--- src/rtl/fifo_key_pkg.sv ---
// Shared types and default timing constants for the FIFO key/switch input stage.
package fifo_key_pkg;

  typedef enum logic [1:0] {
    IDLE        = 2'd0,
    DEB_PRESS   = 2'd1,
    PRESSED     = 2'd2,
    DEB_RELEASE = 2'd3
  } key_state_t;

  localparam int DEF_WIDTH         = 4;
  localparam int DEF_DEB_LIMIT     = 1000000;   // 20 ms at 50 MHz
  localparam int DEF_DEB_CNT_W     = 20;
  localparam int DEF_REPEAT_DELAY  = 25000000;
  localparam int DEF_REPEAT_PERIOD = 5000000;

  function automatic int max_int(input int a, input int b);
    return (a > b) ? a : b;
  endfunction

endpackage

--- src/rtl/key_debounce.sv ---
// One push-button: 2-flop synchroniser, debounce FSM and a one-cycle accept pulse.
// KEY_AUTOREPEAT_EN adds auto-repeat pulses while the key stays held.
module key_debounce
  import fifo_key_pkg::*;
#(
  parameter int DEB_LIMIT     = DEF_DEB_LIMIT,
  parameter int DEB_CNT_W     = DEF_DEB_CNT_W,
  parameter int REPEAT_DELAY  = DEF_REPEAT_DELAY,
  parameter int REPEAT_PERIOD = DEF_REPEAT_PERIOD
) (
  input  logic clock,
  input  logic reset,
  input  logic key_n,
  output logic pulse
);

  localparam logic [DEB_CNT_W-1:0] CNT_MAX = DEB_CNT_W'(DEB_LIMIT - 1);

  logic key_s1, key_s2;
  logic pressed;
  key_state_t state, state_d;
  logic [DEB_CNT_W-1:0] cnt_q, cnt_d;
  logic acc_pulse;

  // Sync flops reset to 1 so a key held through reset is seen as a fresh press.
  always_ff @(posedge clock or posedge reset) begin
    if (reset) begin
      key_s1 <= 1'b1;
      key_s2 <= 1'b1;
    end else begin
      key_s1 <= key_n;
      key_s2 <= key_s1;
    end
  end

  assign pressed = ~key_s2;

  always_ff @(posedge clock or posedge reset) begin
    if (reset) begin
      state <= IDLE;
      cnt_q <= '0;
    end else begin
      state <= state_d;
      cnt_q <= cnt_d;
    end
  end

  always_comb begin
    state_d   = state;
    cnt_d     = cnt_q;
    acc_pulse = 1'b0;
    case (state)
      IDLE: begin
        if (pressed) begin
          state_d = DEB_PRESS;
          cnt_d   = '0;
        end
      end
      DEB_PRESS: begin
        if (!pressed) begin
          state_d = IDLE;
        end else if (cnt_q == CNT_MAX) begin
          state_d   = PRESSED;
          acc_pulse = 1'b1;
        end else begin
          cnt_d = cnt_q + 1'b1;
        end
      end
      PRESSED: begin
        if (!pressed) begin
          state_d = DEB_RELEASE;
          cnt_d   = '0;
        end
      end
      DEB_RELEASE: begin
        if (pressed) begin
          state_d = PRESSED;
        end else if (cnt_q == CNT_MAX) begin
          state_d = IDLE;
        end else begin
          cnt_d = cnt_q + 1'b1;
        end
      end
      default: state_d = IDLE;
    endcase
  end

`ifdef KEY_AUTOREPEAT_EN
  localparam int REP_W = $clog2(max_int(REPEAT_DELAY, REPEAT_PERIOD) + 1);

  logic [REP_W-1:0] rep_q;
  logic rep_armed_q;
  logic rep_pulse;

  // First repeat after REPEAT_DELAY held cycles, later ones every REPEAT_PERIOD.
  always_comb begin
    rep_pulse = 1'b0;
    if (state == PRESSED && pressed) begin
      if (rep_armed_q) rep_pulse = (rep_q == REP_W'(REPEAT_PERIOD - 1));
      else             rep_pulse = (rep_q == REP_W'(REPEAT_DELAY - 1));
    end
  end

  always_ff @(posedge clock or posedge reset) begin
    if (reset) begin
      rep_q       <= '0;
      rep_armed_q <= 1'b0;
    end else if (state != PRESSED || !pressed) begin
      rep_q       <= '0;
      rep_armed_q <= 1'b0;
    end else if (rep_pulse) begin
      rep_q       <= '0;
      rep_armed_q <= 1'b1;
    end else begin
      rep_q <= rep_q + 1'b1;
    end
  end

  assign pulse = acc_pulse | rep_pulse;
`else
  assign pulse = acc_pulse;
`endif

endmodule

--- src/rtl/fifo_key_ctrl.sv ---
// FIFO input stage: debounced read/write strobes, switch capture, full/empty gating and drop flag.
// Define KEY_AUTOREPEAT_EN to enable auto-repeat on held keys.
module fifo_key_ctrl
  import fifo_key_pkg::*;
#(
  parameter int WIDTH         = DEF_WIDTH,
  parameter int DEB_LIMIT     = DEF_DEB_LIMIT,
  parameter int DEB_CNT_W     = DEF_DEB_CNT_W,
  parameter int REPEAT_DELAY  = DEF_REPEAT_DELAY,
  parameter int REPEAT_PERIOD = DEF_REPEAT_PERIOD
) (
  input  logic             clock,
  input  logic             reset,
  input  logic             key_read_n,
  input  logic             key_write_n,
  input  logic [WIDTH-1:0] sw_in,
  input  logic             fifo_full,
  input  logic             fifo_empty,
  output logic             read,
  output logic             write,
  output logic [WIDTH-1:0] fifo_in,
  output logic             drop
);

  logic rpulse, wpulse;
  logic [WIDTH-1:0] sw_s1, sw_s2;
  logic wr_ok, rd_ok;

  key_debounce #(
    .DEB_LIMIT    (DEB_LIMIT),
    .DEB_CNT_W    (DEB_CNT_W),
    .REPEAT_DELAY (REPEAT_DELAY),
    .REPEAT_PERIOD(REPEAT_PERIOD)
  ) u_rd_key (
    .clock(clock),
    .reset(reset),
    .key_n(key_read_n),
    .pulse(rpulse)
  );

  key_debounce #(
    .DEB_LIMIT    (DEB_LIMIT),
    .DEB_CNT_W    (DEB_CNT_W),
    .REPEAT_DELAY (REPEAT_DELAY),
    .REPEAT_PERIOD(REPEAT_PERIOD)
  ) u_wr_key (
    .clock(clock),
    .reset(reset),
    .key_n(key_write_n),
    .pulse(wpulse)
  );

  always_ff @(posedge clock or posedge reset) begin
    if (reset) begin
      sw_s1 <= '0;
      sw_s2 <= '0;
    end else begin
      sw_s1 <= sw_in;
      sw_s2 <= sw_s1;
    end
  end

  // Flags are sampled in the pulse cycle; each strobe is gated independently.
  assign wr_ok = wpulse & ~fifo_full;
  assign rd_ok = rpulse & ~fifo_empty;

  always_ff @(posedge clock or posedge reset) begin
    if (reset) begin
      read    <= 1'b0;
      write   <= 1'b0;
      drop    <= 1'b0;
      fifo_in <= '0;
    end else begin
      write <= wr_ok;
      read  <= rd_ok;
      drop  <= (wpulse & fifo_full) | (rpulse & fifo_empty);
      if (wr_ok) fifo_in <= sw_s2;
    end
  end

endmodule
--- config.mk ---
export PLATFORM = ihp-sg13g2
export DESIGN_NAME = fifo_key_ctrl
export DESIGN_NICKNAME = d
export VERILOG_FILES = /design/src/rtl/fifo_key_pkg.sv /design/src/rtl/key_debounce.sv /design/src/rtl/fifo_key_ctrl.sv
export SDC_FILE = /design/constraint.sdc
export NUM_CORES = 1
export LEC_CHECK = 0
export BUFFER_PORTS_ARGS = -buffer_cell sg13g2_buf_4
export CORE_ASPECT_RATIO = 0.5
export CORE_MARGIN = 25
export CORE_UTILIZATION = 60
export DETAILED_ROUTE_END_ITERATION = 7
export PLACE_DENSITY = 0.8
export SLEW_MARGIN = 15
export SYNTH_ARGS = -nofsm -noshare
export SYNTH_HDL_FRONTEND = slang
export SYNTH_SLANG_ARGS = --single-unit
--- constraint.sdc ---
create_clock -name clock -period 2.7 [get_ports clock]
set_clock_uncertainty 0.15 [all_clocks]
set_input_delay 0.135 -clock clock [delete_from_list [all_inputs] [get_ports clock]]
set_output_delay 0.135 -clock clock [all_outputs]
set_load 0.005 [all_outputs]
=== After elaboration in Yosys (flattened, before gate mapping) ===
Cells that the tools add are included.

* Output and inout bits: 7
* Register bits: 63
* Input bits: 10
* Word-level logic and storage cells: 81

* Bitwise gates (word level): 7
* Equal/unequal tests: 20
* Reductions and logical operators: 6
* $add $sub $neg: 2
* Multiplexer cells: 32

{| class="wikitable"
|+ Operator list
! operator !! count
|-
| $mux W20 || 10
|-
| $pmux W20 S4 || 2
|-
| $add A20 B1 Y20 const B || 2
|-
| $eq A20 B20 Y1 const B || 2
|-
| $mux W2 || 12
|-
| $pmux W2 S4 || 2
|-
| $reduce_and A4 Y1 || 4
|-
| $eq A2 B2 Y1 const B || 4
|-
| $ne A2 B1 Y1 const B || 4
|-
| $ne A2 B2 Y1 const B || 4
|-
| $mux W1 || 6
|-
| $ne A3 B1 Y1 const B || 2
|-
| $ne A3 B3 Y1 const B || 2
|-
| $and A1 B1 Y1 || 4
|-
| $eq A2 B1 Y1 const B || 2
|-
| $logic_not A2 Y1 || 2
|-
| $not A1 Y1 || 2
|-
| $or A1 B1 Y1 || 1
|}

=== Longest topological paths before layout ===
Gate-level depths: netlist of run 1.

* Depth in word-level cells: 6
* Depth in mapped cells: 8
* Mapped depth without buffers: 5

=== Modules after synthesis ===
A second synthesis of run 1 with hierarchy kept.

* Cell total of the unflattened synthesis: 302
* Area total of the unflattened synthesis: 5481.3 sq um

{| class="wikitable"
|+ By module, submodules not included
! module !! sequential area each (sq um) !! area an instance (sq um) !! times used !! cells each
|-
| key_debounce || 1175.7 || 2315.2 || 2 || 139
|-
| fifo_key_ctrl || 734.8 || 850.9 || 1 || 24
|}

=== Least setup slack after synthesis of run 1 ===
No wires, ideal clock.

* Path kind: flip-flop to flip-flop
* Start: reg u_wr_key.cnt_q[16]
* End: reg fifo_in[0]
* Library setup time: 0.118 ns
* Period minus slack after synthesis: 1.440 ns
* Path buffers: 1
* Data arrival time: 1.172 ns
* Required time: 2.432 ns
* Stages on the path, launching flop included: 7
* Slack: 1.260 ns
* Path through: dfrbpq_1 -> nand4_1 -> nor4_2 -> and4_1 -> buf_2 -> nand3_1 -> mux2_1

* Longest elaborated chain between the ends: 5

{| class="wikitable"
|+ Ends and longest elaborated chain
! what !! line !! RTL
|-
| start, declared || key_debounce.sv:22 || <nowiki>logic [DEB_CNT_W-1:0] cnt_q, cnt_d;</nowiki>
|-
| start signal, assigned || key_debounce.sv:44 || <nowiki>cnt_q <= cnt_d;</nowiki>
|-
| $eq A20 B20 Y1 || key_debounce.sv:62 || <nowiki>end else if (cnt_q == CNT_MAX) begin</nowiki>
|-
| $mux W1 || key_debounce.sv:62 ||
|-
| $mux W1 || key_debounce.sv:60 || <nowiki>if (!pressed) begin</nowiki>
|-
| $mux W1 || key_debounce.sv:52 || <nowiki>case (state)</nowiki>
|-
| $and A1 B1 Y1 || fifo_key_ctrl.sv:64 || <nowiki>assign wr_ok = wpulse & ~fifo_full;</nowiki>
|-
| end signal, assigned || fifo_key_ctrl.sv:77 || <nowiki>if (wr_ok) fifo_in <= sw_s2;</nowiki>
|-
| end, declared || fifo_key_ctrl.sv:21 || <nowiki>output logic [WIDTH-1:0] fifo_in,</nowiki>
|}

Every way passes these cells.
A chain may end at the register's enable or synchronous reset.

=== Final worst setup path of run 1 ===
* Start: reg u_wr_key.state[1]
* End: reg u_wr_key.cnt_q[8]

* Longest elaborated chain between the ends: 3
* Elaborated cells on any way between the ends: 10
* Those cells by class: eq/ne (7); mux (1); reduce/logical (2)

{| class="wikitable"
|+ Ends and longest elaborated chain
! what !! line !! RTL
|-
| start, declared || key_debounce.sv:21 || <nowiki>key_state_t state, state_d;</nowiki>
|-
| start signal, assigned || key_debounce.sv:43 || <nowiki>state <= state_d;</nowiki>
|-
| $eq A2 B2 Y1 (tied with other cells) || key_debounce.sv:52 ||
|-
| $ne A2 B1 Y1 (no source line) or $ne A2 B2 Y1 (tied branches) || n/a ||
|-
| $reduce_and A4 Y1 (no source line) || n/a ||
|}

Several ways; a longest one is shown, not always the timed one.

==> results.md, run 1 <==
- The flow ran to the end, but the final reports show violations.
- The checks that failed: max-fanout violations.
- For flop-to-flop paths, the worst setup slack is 1.00 ns.
- Yosys instantiated no cell more often than sg13g2_dfrbpq_1.
- Among the stages of the critical path, the cell type that occurs most often is sg13g2_nand2_1.
- The post-synthesis share of cell area spent on and, or, nand and nor gates is 27.0%.
- After clock tree synthesis, the clock-pin slew on the worst setup and hold paths is 0.03 ns.
- The number of setup buffers added after CTS is 0.
- For the pin with the worst max-slew slack, the measured transition is 0.375 ns.
- The count of cell types in the netlist is 29.
- Among all stages on the critical path, the largest delay is contributed by sg13g2_xor2_1.
- The arrival time at the worst endpoint is 1.73 ns.
- The post-synthesis to final-layout area growth is 14.6%.
- The die covers 22,300 sq um.
- Sorting the synthesized cells by area gives the leading types as sg13g2_dfrbpq_1 54%, sg13g2_o21ai_1 6.2%, sg13g2_nand2_1 3.5%.
- The pre-CTS setup slack is 1.06 ns.
- The number of buffers and inverters on the critical path is 1.
- The largest single stage delay on the critical path is 0.30 ns.
- The cell-internal power is 1750 uW.
- The final antenna diode count is 0.
- The share of layout cells above drive strength 1 is 8.92%.
- In the synthesized netlist the dominant register cell turns out to be sg13g2_dfrbpq_1.
- The quantity of gates resized following cts is 0.
- In this run the number of cells on the critical path is 5.
- The post-route antenna net violation count is 0.
- The number of max-slew violations in the final report is 0.
- The final weighted congestion of routability-driven global placement is 0.422.
- The maximum operating frequency is 589 MHz.
- The count of maximum capacitance violations is 0.
- The power dissipated by switching net loads is 301 uW.
- The routed layout has 2,639 vias.
- The first global-routing pass estimated 16,000 um of wire.
- In the finished design, the share of the clock period the worst path needs comes to 62.9%.
- Summed over all cells, the static leakage comes to 0.186 uW.
- The routed design has 9620 um of wire.
- The starting density of the core is 64.6%.
- Setup repair after global routing left no endpoint under its margin.
- Summed over all instances, the cell type with the most area after synthesis is sg13g2_dfrbpq_1.
- The number of top-level design ports is 17.
- The number of placement rows is 17.
- The cell area after synthesis is 5680 sq um.
- For this run, the post-layout net count is 392.
- Synthesis produced a netlist whose cell count is 328.
- The worst-case hold path end point is u_rd_key.key_s2$_DFF_PP1_.
- Summed over all nets, the half-perimeter wirelength after detailed placement is 7020 um.
- The insertion delay of the later-clocked pin in the worst-skew pair is 0.33 ns.
- The total global-route track usage is 6.14%.
- The cell class contributing the biggest share of worst-path delay is simple AND/OR/NAND/NOR gates.
- The worst setup path is captured at a flip-flop.
- Counting cells, the worst reg-to-reg path comes to 5.
- Measured along the y axis, the die boundary spans 119 um.
- VDD sags by at most 1.21 mV.
- The clock tree root driver cell is sg13g2_buf_4.
- The portion of synthesized cell area occupied by the leading cell type is 54.3%.
- The number of warnings printed during yosys synthesis is 1.
- The depth of the CTS H-tree is 4.
- The data required time at the worst endpoint is 2.74 ns.
- The fraction of the core area covered by cells at the end of the flow is 74.0%.
- After Yosys synthesis, XOR and XNOR cells account for 3.32% of the synthesized area.
- The via count of the first global-routing pass is 2,573.
- The initial antenna violation count is 0.
- The sequential power share is 62.8%.
- The TritonCTS clock tree is done.
- Counting flops and latches in the post-synthesis netlist gives 63.
- The maximum number of pins on one net before global-route repair is 17.
- In this run the critical register-to-register path is launched from u_wr_key.state[1]$_DFFE_PP0P_.
- Measured along the x axis, the die boundary spans 188 um.
- The power share of the combinational group is 3.2%.
- The longest clock path from root to sink contains 2 buffers.
- The net count of the mapped netlist is 338.
- The kind of path behind the tightest hold check is flip-flop to flip-flop.
- Subtracting the final worst setup slack from the clock period gives 1.70 ns.
- During tapcell insertion the tool placed 0 well taps.
- Setup violations remaining at the end of the flow were counted as 0.
- The highest fanout seen on the critical path is 8.
- The critical path goes through xor2_1 > nand2_1 > inv_1 > nand2_1 > a221oi_1.
- The worst hold path passes through 0 cells.
- The count of final hold-check violations was 0.
- The detailed-route wire length per cell is 25.3 um.
- The reg-to-reg critical path endpoint is u_wr_key.cnt_q[8]$_DFFE_PP0P_.
- The number of max-fanout violations in the final report came to 1.
- The count of port buffers added during placement is 16.
- The setup path with the least slack is of type flip-flop to flip-flop.
- The total clock buffers created by CTS is 17.
- The startpoint type of the worst setup path is a flip-flop.
- In the routed design, unresolved DRC markers number 0.
- The overall power after layout is 2050 uW.
- Dividing the detail-routed via count by the number of cells gives 6.93.
- The relative slew slack is 85.0%.
- The length of the first detailed-routing pass in iterations is 4.
- The largest family of logic cells by synthesized area is simple AND/OR/NAND/NOR gates.
- The number of buffers inserted by hold repair at cts is 9.
- The power density over the cells is 315 nW/um^2.
- The placeable core region is 8790 sq um.
- Global routing finished with a remaining overflow of 0.
- Once routing completed, OpenROAD measured the worst setup slack at 1.00 ns.
- Clock tree synthesis found a total of 63 sinks.
- By count the netlist is led by 63 x sg13g2_dfrbpq_1, 39 x sg13g2_o21ai_1, 27 x sg13g2_nand2_1.
- In this run the mean area of a mapped cell was 17.3 sq um.
- The share of total power dissipated in the clock network is 34.0%.
- Net switching is 14.7% of the power.
- The hold path startpoint is u_rd_key.key_s1$_DFF_PP1_.
- The post-synthesis compound-gate area fraction is 9.68%.
- In the final timing run, aggregate negative setup slack is 0 ns.
- For this block, the initial DRC count from the detailed router was 155.
- The mux share of post-synthesis cell area is 1.92%.
- The sequential fraction of the synthesis area is 54.3%.
logic make-up (layout without fill, tap and decap cells):
logic type | Yosys count | in the layout
xor gates and xnor gates | 13 | 13
muxes | 6 | 6
DFF | 63 | 63
AOI/OAI and AO/OA | 56 | 56
buffers and inverters | 32 | 85
and+or+nand+nor | 158 | 158
layout by cell type, fill, tap and decap left out, types with 11 or more instances in the layout:
cell type / Yosys / final
sg13g2_buf_1: 7 / 20
sg13g2_inv_1: 22 / 23
sg13g2_nor2_1: 20 / 20
sg13g2_nand2_1: 27 / 27
sg13g2_o21ai_1: 39 / 39
sg13g2_buf_8: 1 / 16
sg13g2_nor3_1: 13 / 13
sg13g2_nor4_1: 14 / 14
sg13g2_dfrbpq_1: 63 / 63
sg13g2_nand4_1: 18 / 18
sg13g2_buf_4: 0 / 17
sg13g2_nand3_1: 21 / 21
sg13g2_xnor2_1: 11 / 11
power by group through the flow:
stage | Sequential (uW) | Clock, uW | Combinational, uW
global route | 1290 | 754 | 72.2
CTS | 1290 | 712 | 64.4
global placement | 1300 | 0 | 53.9
floorplan | 1300 | 0 | 35.9
finish | 1290 | 697 | 65.1
detailed placement | 1300 | 0 | 55.8
metrics by stage:
stage	instance area, sq um	cells	hold slack (ns)
floorplan	5680	328	0.0172
global route	6510	381	0.0423
global placement	5960	354	0.0349
detailed placement	5960	354	0.0342
finish	6510	381	0.0419
CTS	6510	381	0.0423
worst register-to-register path, stage delays in order (launching register included):
cell and delay (ns):
sg13g2_dfrbpq_1 0.25, sg13g2_xor2_1 0.30, sg13g2_nand2_1 0.31, sg13g2_inv_1 0.18
sg13g2_nand2_1 0.19, sg13g2_a221oi_1 0.18
per-layer routing:
metal	GRT usage [%]	routed length, um	up-vias
Metal3	9.10	3890	82
Metal4	0	349	0
Metal5	0	0	-
Metal1	-	-	1337
Metal2	16.4	5390	1220
sequential cells by signal, summed over array words and instances, names as in the netlist, 2 cells and up:
signal / flops
sw_s2: 4
fifo_in: 4
u_rd_key.cnt_q: 20
sw_s1: 4
u_rd_key.state: 2
u_wr_key.state: 2
u_wr_key.cnt_q: 20
worst max-delay path by stage:
| stage | from | end | slack [ns] |
|---|---|---|---|
| after global placement | u_wr_key.cnt_q[16]$_DFFE_PP0P_ | fifo_in[1]$_DFFE_PP0P_ | 1.15 |
| after CTS | u_wr_key.state[1]$_DFFE_PP0P_ | u_wr_key.cnt_q[8]$_DFFE_PP0P_ | 1.04 |
| after global routing | u_wr_key.cnt_q[0]$_DFFE_PP0P_ | u_wr_key.cnt_q[8]$_DFFE_PP0P_ | 0.86 |
| after floorplan | reset | drop$_DFF_PP0_ | 1.10 |
| final | u_wr_key.state[1]$_DFFE_PP0P_ | u_wr_key.cnt_q[8]$_DFFE_PP0P_ | 1.00 |
| after detailed placement | u_wr_key.state[1]$_DFFE_PP0P_ | u_wr_key.cnt_q[8]$_DFFE_PP0P_ | 1.06 |
final cells by class:
cell class | count | area [sq um]
Multi-Input combinational cell | 233 | 2380
Inverter | 22 | 120
Sequential cell | 63 | 3090
Clock inverter | 1 | 5.44
Clock buffer | 17 | 392
Fill cell | 366 | 2280
Timing Repair Buffer | 45 | 524
No activity file was read; power rests on OpenSTA's default activity.
==> run 2, diff against run 1 <==
clock period = 1.8 ns   (was 2.7 ns; I/O delays follow)
==> run 2 against run 1 <==
Against the previous run:
- the flow still finishes with violations (max-fanout violations)
- combinational power increased by 55%
- non-clock buffer count increased by 5
- critical path depth unchanged
- power increased by 50%
- largest cell class unchanged
- largest power group unchanged
- highest routed layer unchanged
==> results.md, run 2 (synthesis gave the netlist of run 1 again) <==
- The count of vias placed by the detailed router is 2,639 (unchanged).
- The well tap count is 0 (unchanged).
- The slew at the pin closest to its max-slew limit is 0.367 ns (-0.00809 ns).
- The highest fanout seen on the critical path is 7 (-1).
- The count of port buffers added during placement was 16 (unchanged).
- The fraction of the cycle the final worst path needs is 89.7% (+27 points).
- The number of buffers on the longest clock path is 2 (unchanged).
- The worst stage delay on the critical path came to 0.27 ns (-0.03 ns).
- Setup repair after global routing left no endpoint under its margin.
- The number of buffers and inverters on the critical path is 0 (-1).
- The data required time at the worst endpoint is 1.86 ns (-0.88 ns).
- The clock-pin transition on the worst setup and hold timing paths is 0.03 ns (about the same).
- The share of layout cells above drive strength 1 is 9.33% (+0.40 points).
- The detailed-route wire length per cell was 24.8 um (-2.0%).
- The maximum vdd ir drop came to 4.23 mV (+250%).
- The kind of path behind the tightest hold check is flip-flop to flip-flop.
- The multi-input logic area is 2380 sq um (unchanged).
- The signal on the critical path passes through nand4_1 > nor2_1 > and4_1 > nand3_1 > mux2_1.
- The global-route wire length before repair was 16,500 um (+2.7%).
- The area enclosed by the die boundary was 22,300 sq um (unchanged).
- The capturing element type of the critical path is a flip-flop.
- The initial antenna violation count came to 0 (unchanged).
- The placeable core region is 8790 sq um (unchanged).
- Leaving out fill and tap cells, the most frequent cell in the layout is sg13g2_dfrbpq_1.
- The number of vias per cell after detailed routing was 6.84 (-1.3%).
- The count of nets after finishing is 397 (+1.3%).
- The final hold slack is 0.0416 ns (-0.000266 ns).
- The starting density of the core is 64.6% (unchanged).
- The total grt overflow is 0 (unchanged).
- The total area of sequential cells is 3090 sq um (unchanged).
- The total clock buffers created by CTS is 17 (unchanged).
- The clock sink count is 63 (unchanged).
- The wire length on Metal3 is 4070 um (+4.7%).
- The setup-violating endpoint count in the final report is 0 (unchanged).
- The depth of the CTS H-tree is 4 (unchanged).
- The reg-to-reg critical path endpoint is fifo_in[0]$_DFFE_PP0P_.
- The via count of the first global-routing pass came to 2,689 (+4.5%).
- The worst register-to-register path begins at u_wr_key.cnt_q[0]$_DFFE_PP0P_.
- The number of placement rows came to 17 (unchanged).
- The worst hold path terminates at u_wr_key.key_s2$_DFF_PP1_.
- The die span in y is 119 um (unchanged).
- The cell depth of the worst hold path came to 0 (unchanged).
- The fill cell total of the finished layout is 349 (-4.6%).
- The slowest stage of the critical path is the sg13g2_and4_1 cell.
- The hold path startpoint is u_wr_key.key_s1$_DFF_PP1_.
- The total global-route track usage came to 6.30% (+0.16 points).
- The power density over the cells was 469 nW/um^2 (+49%).
- The final antenna diode count was 0 (unchanged).
- The relative slew slack is 85.3% (+0.32 points).
- The post-route antenna net violation count came to 0 (unchanged).
- The number of max-fanout violations in the final report is 1 (unchanged).
- The count of final hold-check violations was 0 (unchanged).
- The placed wire-length estimate after detailed placement is 6880 um (-2.0%).
- The standard cell area after detailed placement is 6010 sq um (+0.76%).
- The logic depth of the worst register-to-register path is 5 (unchanged).
- The count of maximum capacitance violations is 0 (unchanged).
- The number of remaining DRC errors is 0 (unchanged).
- The post-synthesis to final-layout area growth is 15.4%.
- The number of top-level design ports came to 17 (unchanged).
- The length of the first detailed-routing pass in iterations is 4 (unchanged).
- The maximum operating frequency is 619 MHz (+5.2%).
- The arrival time at the worst endpoint is 1.67 ns (-0.06 ns).
- The static leakage came to 0.186 uW (about the same).
- The area of all placed cells without fillers is 6550 sq um (+0.70%).
- The insertion delay of the later-clocked pin in the worst-skew pair is 0.33 ns (about the same).
- The startpoint type of the worst setup path is a flip-flop.
- The horizontal die dimension came to 188 um (unchanged).
- The post-route non-filler standard cell count is 386 (+1.3%).
- The Metal4 wire length is 296 um (-15%).
- Clock tree synthesis selected as its root buffer the cell sg13g2_buf_4.
- The setup TNS after final layout is 0 ns (unchanged).
- The largest registers in the layout are u_rd_key.cnt_q (20), u_wr_key.cnt_q (20).
- TritonCTS built the clock tree.
- In this design, the largest share of critical-path delay is due to simple AND/OR/NAND/NOR gates.
- The maximum number of pins on one net before global-route repair came to 17 (unchanged).
- The cell total after placement is 359 (+1.4%).
- The run finished, with violations left.
- The total routed wirelength is 9560 um (-0.69%).
- In the layout the commonest cells are 63 x sg13g2_dfrbpq_1, 39 x sg13g2_o21ai_1, 27 x sg13g2_nand2_1.
- The type of the worst setup path is flip-flop to flip-flop.
- The final reports fail on max-fanout violations.
- The final weighted congestion of routability-driven global placement came to 0.431 (+2.2%).
- The final critical delay including setup and external delays is 1.61 ns (-0.0843 ns).
- The number of max-slew violations in the final report is 0 (unchanged).
- The wire length the detailed router placed on Metal2 is 5190 um (-3.7%).
- The number of DRC markers after the initial detailed-route iteration is 222 (+43%).
- The worst reg-to-reg setup slack is 0.19 ns (-0.82 ns).
- The quantity of gates resized following cts is 0 (unchanged).
[run 2: timing repair]
action	4_1_cts	5_1_grt
setup buffers	0	0
endpoints found under the hold margin	11	0
hold buffers	9	0
[run 2: area by class of cell]
type,count,share of cell area (%)
Multi-Input combinational cell,233,36.3
Inverter,22,1.83
Clock buffer,17,5.98
Timing Repair Buffer,50,8.69
Clock inverter,1,0.0831
Sequential cell,63,47.1
[run 2: metrics by stage]
step / setup WS (ns) / total power [uW] / util [%]
after detailed placement: 0.192 / 2040 / 68.4
after global placement: 0.263 / 2030 / 68.4
final: 0.185 / 3080 / 74.6
after floorplan: 0.248 / 2000 / -
after CTS: 0.195 / 3100 / 74.6
after global routing: 0.0673 / 3180 / 74.6
[run 2: report_power, final]
group          internal, uW  switching, uW
Clock                   669            372
Combinational          41.4           59.8
Sequential             1920           18.0
Total                  2630            450
[run 2: how the worst max path moves through the flow]
stage | cells past startpoint | start | slack (ns) | end
floorplan | 1 | reset | 0.25 | drop$_DFF_PP0_
global placement | 5 | u_wr_key.cnt_q[16]$_DFFE_PP0P_ | 0.26 | fifo_in[2]$_DFFE_PP0P_
detailed placement | 5 | u_wr_key.cnt_q[0]$_DFFE_PP0P_ | 0.19 | fifo_in[0]$_DFFE_PP0P_
CTS | 5 | u_wr_key.cnt_q[0]$_DFFE_PP0P_ | 0.20 | fifo_in[0]$_DFFE_PP0P_
global route | 5 | u_wr_key.cnt_q[0]$_DFFE_PP0P_ | 0.07 | fifo_in[0]$_DFFE_PP0P_
finish | 5 | u_wr_key.cnt_q[0]$_DFFE_PP0P_ | 0.19 | fifo_in[0]$_DFFE_PP0P_
[run 2: worst reg2reg max path: stages (launching register included)]
cell             delay, ns
sg13g2_dfrbpq_1       0.25
sg13g2_nand4_1        0.18
sg13g2_nor2_1         0.21
sg13g2_and4_1         0.27
sg13g2_nand3_1        0.24
sg13g2_mux2_1         0.19
[run 2: routing by layer]
metal / vias up / global-route usage (%) / part of all wire (%)
Metal1: 1354 / - / -
Metal2: 1219 / 16.9 / 54
Metal3: 66 / 9.26 / 43
Metal4: 0 / 0 / 3.1
Metal5: - / 0 / 0
==> run 3, diff against run 2 <==
ABC_AREA = 1   (was default)
CORE_UTILIZATION = 53   (was 60)
PLACE_DENSITY = 0.75   (was 0.8)
clock period = 1.4 ns   (was 1.8 ns; I/O delays follow)
==> run 3 against run 2 <==
Against the previous run:
- the run ends with max-fanout violations, negative setup slack unresolved
- synthesized cell count down 7.3%
- clock-buffer cell count increased by 13
- power is 41% higher
- sequential cell count stayed put
- sequential share of layout area down 4.5 points
- utilization increased by 3.0 points
- register-to-register slack got worse by 0.37 ns
- wire length grew 17%
- first-iteration DRC count rose by 32%
==> results.md, run 3 <==
- The final worst slack was -0.181 ns (-0.366 ns).
- The post-synthesis share of cell area spent on and, or, nand and nor gates is 25.2% (-1.8 points).
- The overall power after layout is 4330 uW (+41%).
- The capturing element type of the critical path is a flip-flop.
- The worst reg-to-reg setup slack came to -0.18 ns (-0.37 ns).
- The kind of path behind the tightest hold check is flip-flop to flip-flop.
- The post-synthesis compound-gate area fraction is 6.27% (-3.4 points).
- The count of port buffers added during placement is 16 (unchanged).
- The sequential power share was 58.8% (-4.1 points).
- The power density over the cells is 594 nW/um^2 (+26%).
- The post-synthesis average cell area is 16.9 sq um (-2.6%).
- The die span in y is 120 um (+0.63%).
- The count of vias placed by the detailed router is 2,803 (+6.2%).
- The cell with the most instances after synthesis is sg13g2_dfrbpq_1.
- Among all flip-flop cells after synthesis, the most frequent one is sg13g2_dfrbpq_1.
- The placeable core region was 9410 sq um (+7.0%).
- The total grt overflow is 0 (unchanged).
- The number of placement rows is 18 (+1).
- The power share of the combinational group was 6.0% (+2.7 points).
- The number of remaining DRC errors is 0 (unchanged).
- The count of nets after finishing is 452 (+14%).
- The most common library cell in the layout ignoring fill and taps is sg13g2_buf_1.
- Compared with the post-synthesis result, the final layout area differs by 42.3%.
- The count of final hold-check violations came to 0 (unchanged).
- By area, the combinational part of the netlist is dominated by simple AND/OR/NAND/NOR gates.
- The final weighted congestion of routability-driven global placement came to 0.458 (+6.2%).
- The length of the first detailed-routing pass in iterations is 4 (unchanged).
- The setup path with the least slack is of type flip-flop to flip-flop.
- The relative slew slack was 90.9% (+5.6 points).
- The area of all placed cells without fillers is 7290 sq um (+11%).
- The data required time at the worst endpoint is 1.47 ns (-0.39 ns).
- The number of warnings printed during yosys synthesis is 1 (unchanged).
- Of all cell types, the one taking the most synthesized area is sg13g2_dfrbpq_1.
- The starting density of the core is 54.5% (-10 points).
- The XOR/XNOR share of the synthesized area came to 0.566% (-2.8 points).
- The power dissipated by switching net loads is 723 uW (+61%).
- Counting instances in the post-synthesis netlist gives the leading cell types as 63 x sg13g2_dfrbpq_1, 53 x sg13g2_inv_1, 29 x sg13g2_nand2_1.
- The cell-internal power is 3610 uW (+37%).
- The highest fanout seen on the critical path came to 3 (-4).
- The count of maximum capacitance violations is 0 (unchanged).
- The horizontal die dimension came to 189 um (+0.79%).
- The run finished, with violations left.
- The depth of the CTS H-tree is 4 (unchanged).
- The checks that failed: max-fanout violations, negative setup slack.
- The detailed-route wire length per cell is 24.5 um (-0.92%).
- The slew at the pin closest to its max-slew limit was 0.228 ns (-0.140 ns).
- The placed wire-length estimate after detailed placement is 6110 um (-11%).
- The number of top-level design ports is 17 (unchanged).
- The total routed wirelength was 11,100 um (+17%).
- The final critical delay including setup and external delays is 1.58 ns (-0.0336 ns).
- The global-route wire length before repair is 15,600 um (-5.2%).
- The number of max-fanout violations in the final report is 1 (unchanged).
- The net count of the mapped netlist came to 314 (-7.1%).
- The final antenna diode count came to 0 (unchanged).
- The setup-violating endpoint count in the final report is 45 (+45).
- The synthesized flop and latch total is 63 (unchanged).
- The fill cell total of the finished layout is 319 (-8.6%).
- Setup repair after global routing could not meet its margin everywhere.
- The total global-route track usage is 6.05% (-0.25 points).
- The insertion delay of the later-clocked pin in the worst-skew pair came to 0.33 ns (about the same).
- The total clock buffers created by CTS was 17 (unchanged).
- The count of cell types in the netlist came to 25 (-14%).
- The portion of synthesized cell area occupied by the leading cell type is 60.2% (+5.9 points).
- The standard cell area after detailed placement came to 5820 sq um (-3.1%).
- The worst setup path is launched from a flip-flop.
- The maximum operating frequency is 632 MHz (+2.1%).
- The maximum number of pins on one net before global-route repair is 17 (unchanged).
- The number of max-slew violations in the final report came to 0 (unchanged).
- The maximum vdd ir drop came to 7.88 mV (+86%).
- The sequential fraction of the synthesis area is 60.2% (+5.9 points).
- The tree is rooted in a sg13g2_buf_4.
- By area the synthesized netlist is led by sg13g2_dfrbpq_1 60%, sg13g2_inv_1 5.6%, sg13g2_nor3_1 5.0%.
- The arrival time at the worst endpoint was 1.65 ns (-0.02 ns).
- The fraction of the cycle the final worst path needs came to 113% (+23 points).
- The static leakage is 0.203 uW (+8.7%).
- The well tap count is 0 (unchanged).
- The portion of total power attributed to the clock network is 35.2% (+1.4 points).
- In the final layout, the registers with the most flip-flops are u_rd_key.cnt_q (20), u_wr_key.cnt_q (20).
- The clock-pin transition on the worst setup and hold timing paths came to 0.03 ns (about the same).
- The TritonCTS clock tree is done.
- The initial antenna violation count was 0 (unchanged).
- The cell area after synthesis is 5130 sq um (-9.7%).
- The clock sink count is 63 (unchanged).
- The synthesized netlist cell count is 304 (-7.3%).
- The number of buffers on the longest clock path came to 2 (unchanged).
- The mux share of post-synthesis cell area is 1.42% (-0.50 points).
- The post-route antenna net violation count is 0 (unchanged).
- The number of vias per cell after detailed routing is 6.17 (-9.7%).
- The number of DRC markers after the initial detailed-route iteration is 292 (+32%).
- The net switching share of the total power is 16.7% (+2.1 points).
- The area enclosed by the die boundary is 22,600 sq um (+1.4%).
- The via count of the first global-routing pass is 2,583 (-3.9%).
- The share of layout cells above drive strength 1 was 36.6% (+27 points).
- In the layout the commonest cells are 89 x sg13g2_buf_1, 51 x sg13g2_dfrbpq_1, 43 x sg13g2_inv_1.
## run 3: cell types whose count changed after synthesis, sizes merged, moves of 11 or more
| cell | before | now |
|---|---|---|
| nor2 | 20 | 31 |
| inv | 22 | 55 |
| nor3 | 13 | 33 |
| o21ai | 39 | 14 |
| nand4 | 18 | 7 |
| nor4 | 15 | 4 |
| xnor2 | 11 | 0 |
## run 3: layer usage
layer / global-route usage (%) / wire length, um / vias up
Metal1: - / - / 1345
Metal2: 16.9 / 5990 / 1274
Metal3: 8.32 / 4090 / 180
Metal4: 0.162 / 1040 / 4
Metal5: 0 / 16 / -
## run 3: cell families (layout without fill, tap and decap cells)
kind of cell | Yosys count | after routing
multiplexers | 4 | 4
flip-flops | 63 | 63
AO/OA/AOI/OAI | 33 | 33
XOR/XNOR | 2 | 2
buffers and inverters | 58 | 208
AND/OR/NAND/NOR | 144 | 144
## run 3: critical path, cell delays in order (launching register included)
cell and delay, ns:
sg13g2_dfrbpq_1 0.19, sg13g2_nand2_2 0.07, sg13g2_nor2_2 0.07, sg13g2_nand3_1 0.11
sg13g2_nor3_2 0.11, sg13g2_nand3_1 0.15, sg13g2_nor3_2 0.12, sg13g2_nand3_1 0.13
sg13g2_nor3_2 0.16, sg13g2_nand3_1 0.11, sg13g2_nand2_1 0.07, sg13g2_nor2_2 0.04
## run 3: stage by stage
| step | hold slack, ns | cells | utilization, % | setup TNS [ns] | setup slack, ns |
|---|---|---|---|---|---|
| after floorplan | -0.0478 | 304 | - | -0.0147 | -0.0147 |
| after CTS | 0.0403 | 440 | 72.2 | -1.05 | -0.0940 |
| after global routing | 0.0236 | 454 | 77.5 | -8.33 | -0.321 |
| after global placement | 0.0122 | 377 | 61.9 | -0.956 | -0.106 |
| after detailed placement | 0.0120 | 377 | 61.9 | -2.76 | -0.171 |
| final | 0.0423 | 454 | 77.5 | -3.45 | -0.181 |
## run 3: area by class of cell
type                    count  area (sq um)  share of cell area [%]
clock buffers              30           486                    6.67
clock inverters             1          5.44                  0.0746
inverters                  55           337                    4.63
multi-input cells         183          2080                    28.6
flip-flops and latches     63          3110                    42.6
repair buffers            122          1270                    17.4
## run 3: path summary, 6_finish.rpt
check                                         startpoint                             end  cells after the start
max in group asynchronous                          reset   u_wr_key.cnt_q[5]$_DFFE_PP0P_                      5
hold reg to reg                       sw_s1[3]$_DFF_PP0_              sw_s2[3]$_DFF_PP0_                      0
setup reg to reg           u_wr_key.cnt_q[0]$_DFFE_PP0P_  u_wr_key.cnt_q[19]$_DFFE_PP0P_                     11
hold / removal                        sw_s1[3]$_DFF_PP0_              sw_s2[3]$_DFF_PP0_                      0
min in group asynchronous                          reset          fifo_in[3]$_DFFE_PP0P_                      3
setup / recovery           u_wr_key.cnt_q[0]$_DFFE_PP0P_  u_wr_key.cnt_q[19]$_DFFE_PP0P_                     11
## run 3: repair_timing
action                                  in CTS  in global routing
hold endpoints to repair                    19                  0
gates cloned                                 0                  0
endpoints found under the setup margin      27                 48
hold buffers                                 9                  0
pin swaps                                   16                 41
setup buffers                               24                 23
resized for setup                           32                 85
## run 3: power by group through the flow
stage | combinational [uW] | clock [uW] | sequential, uW
2_1_floorplan | 82.7 | 0 | 2560
3_3_place_gp | 156 | 0 | 2560
3_5_place_dp | 163 | 0 | 2560
4_1_cts | 215 | 1520 | 2540
5_1_grt | 280 | 1620 | 2550
6_report | 261 | 1520 | 2550
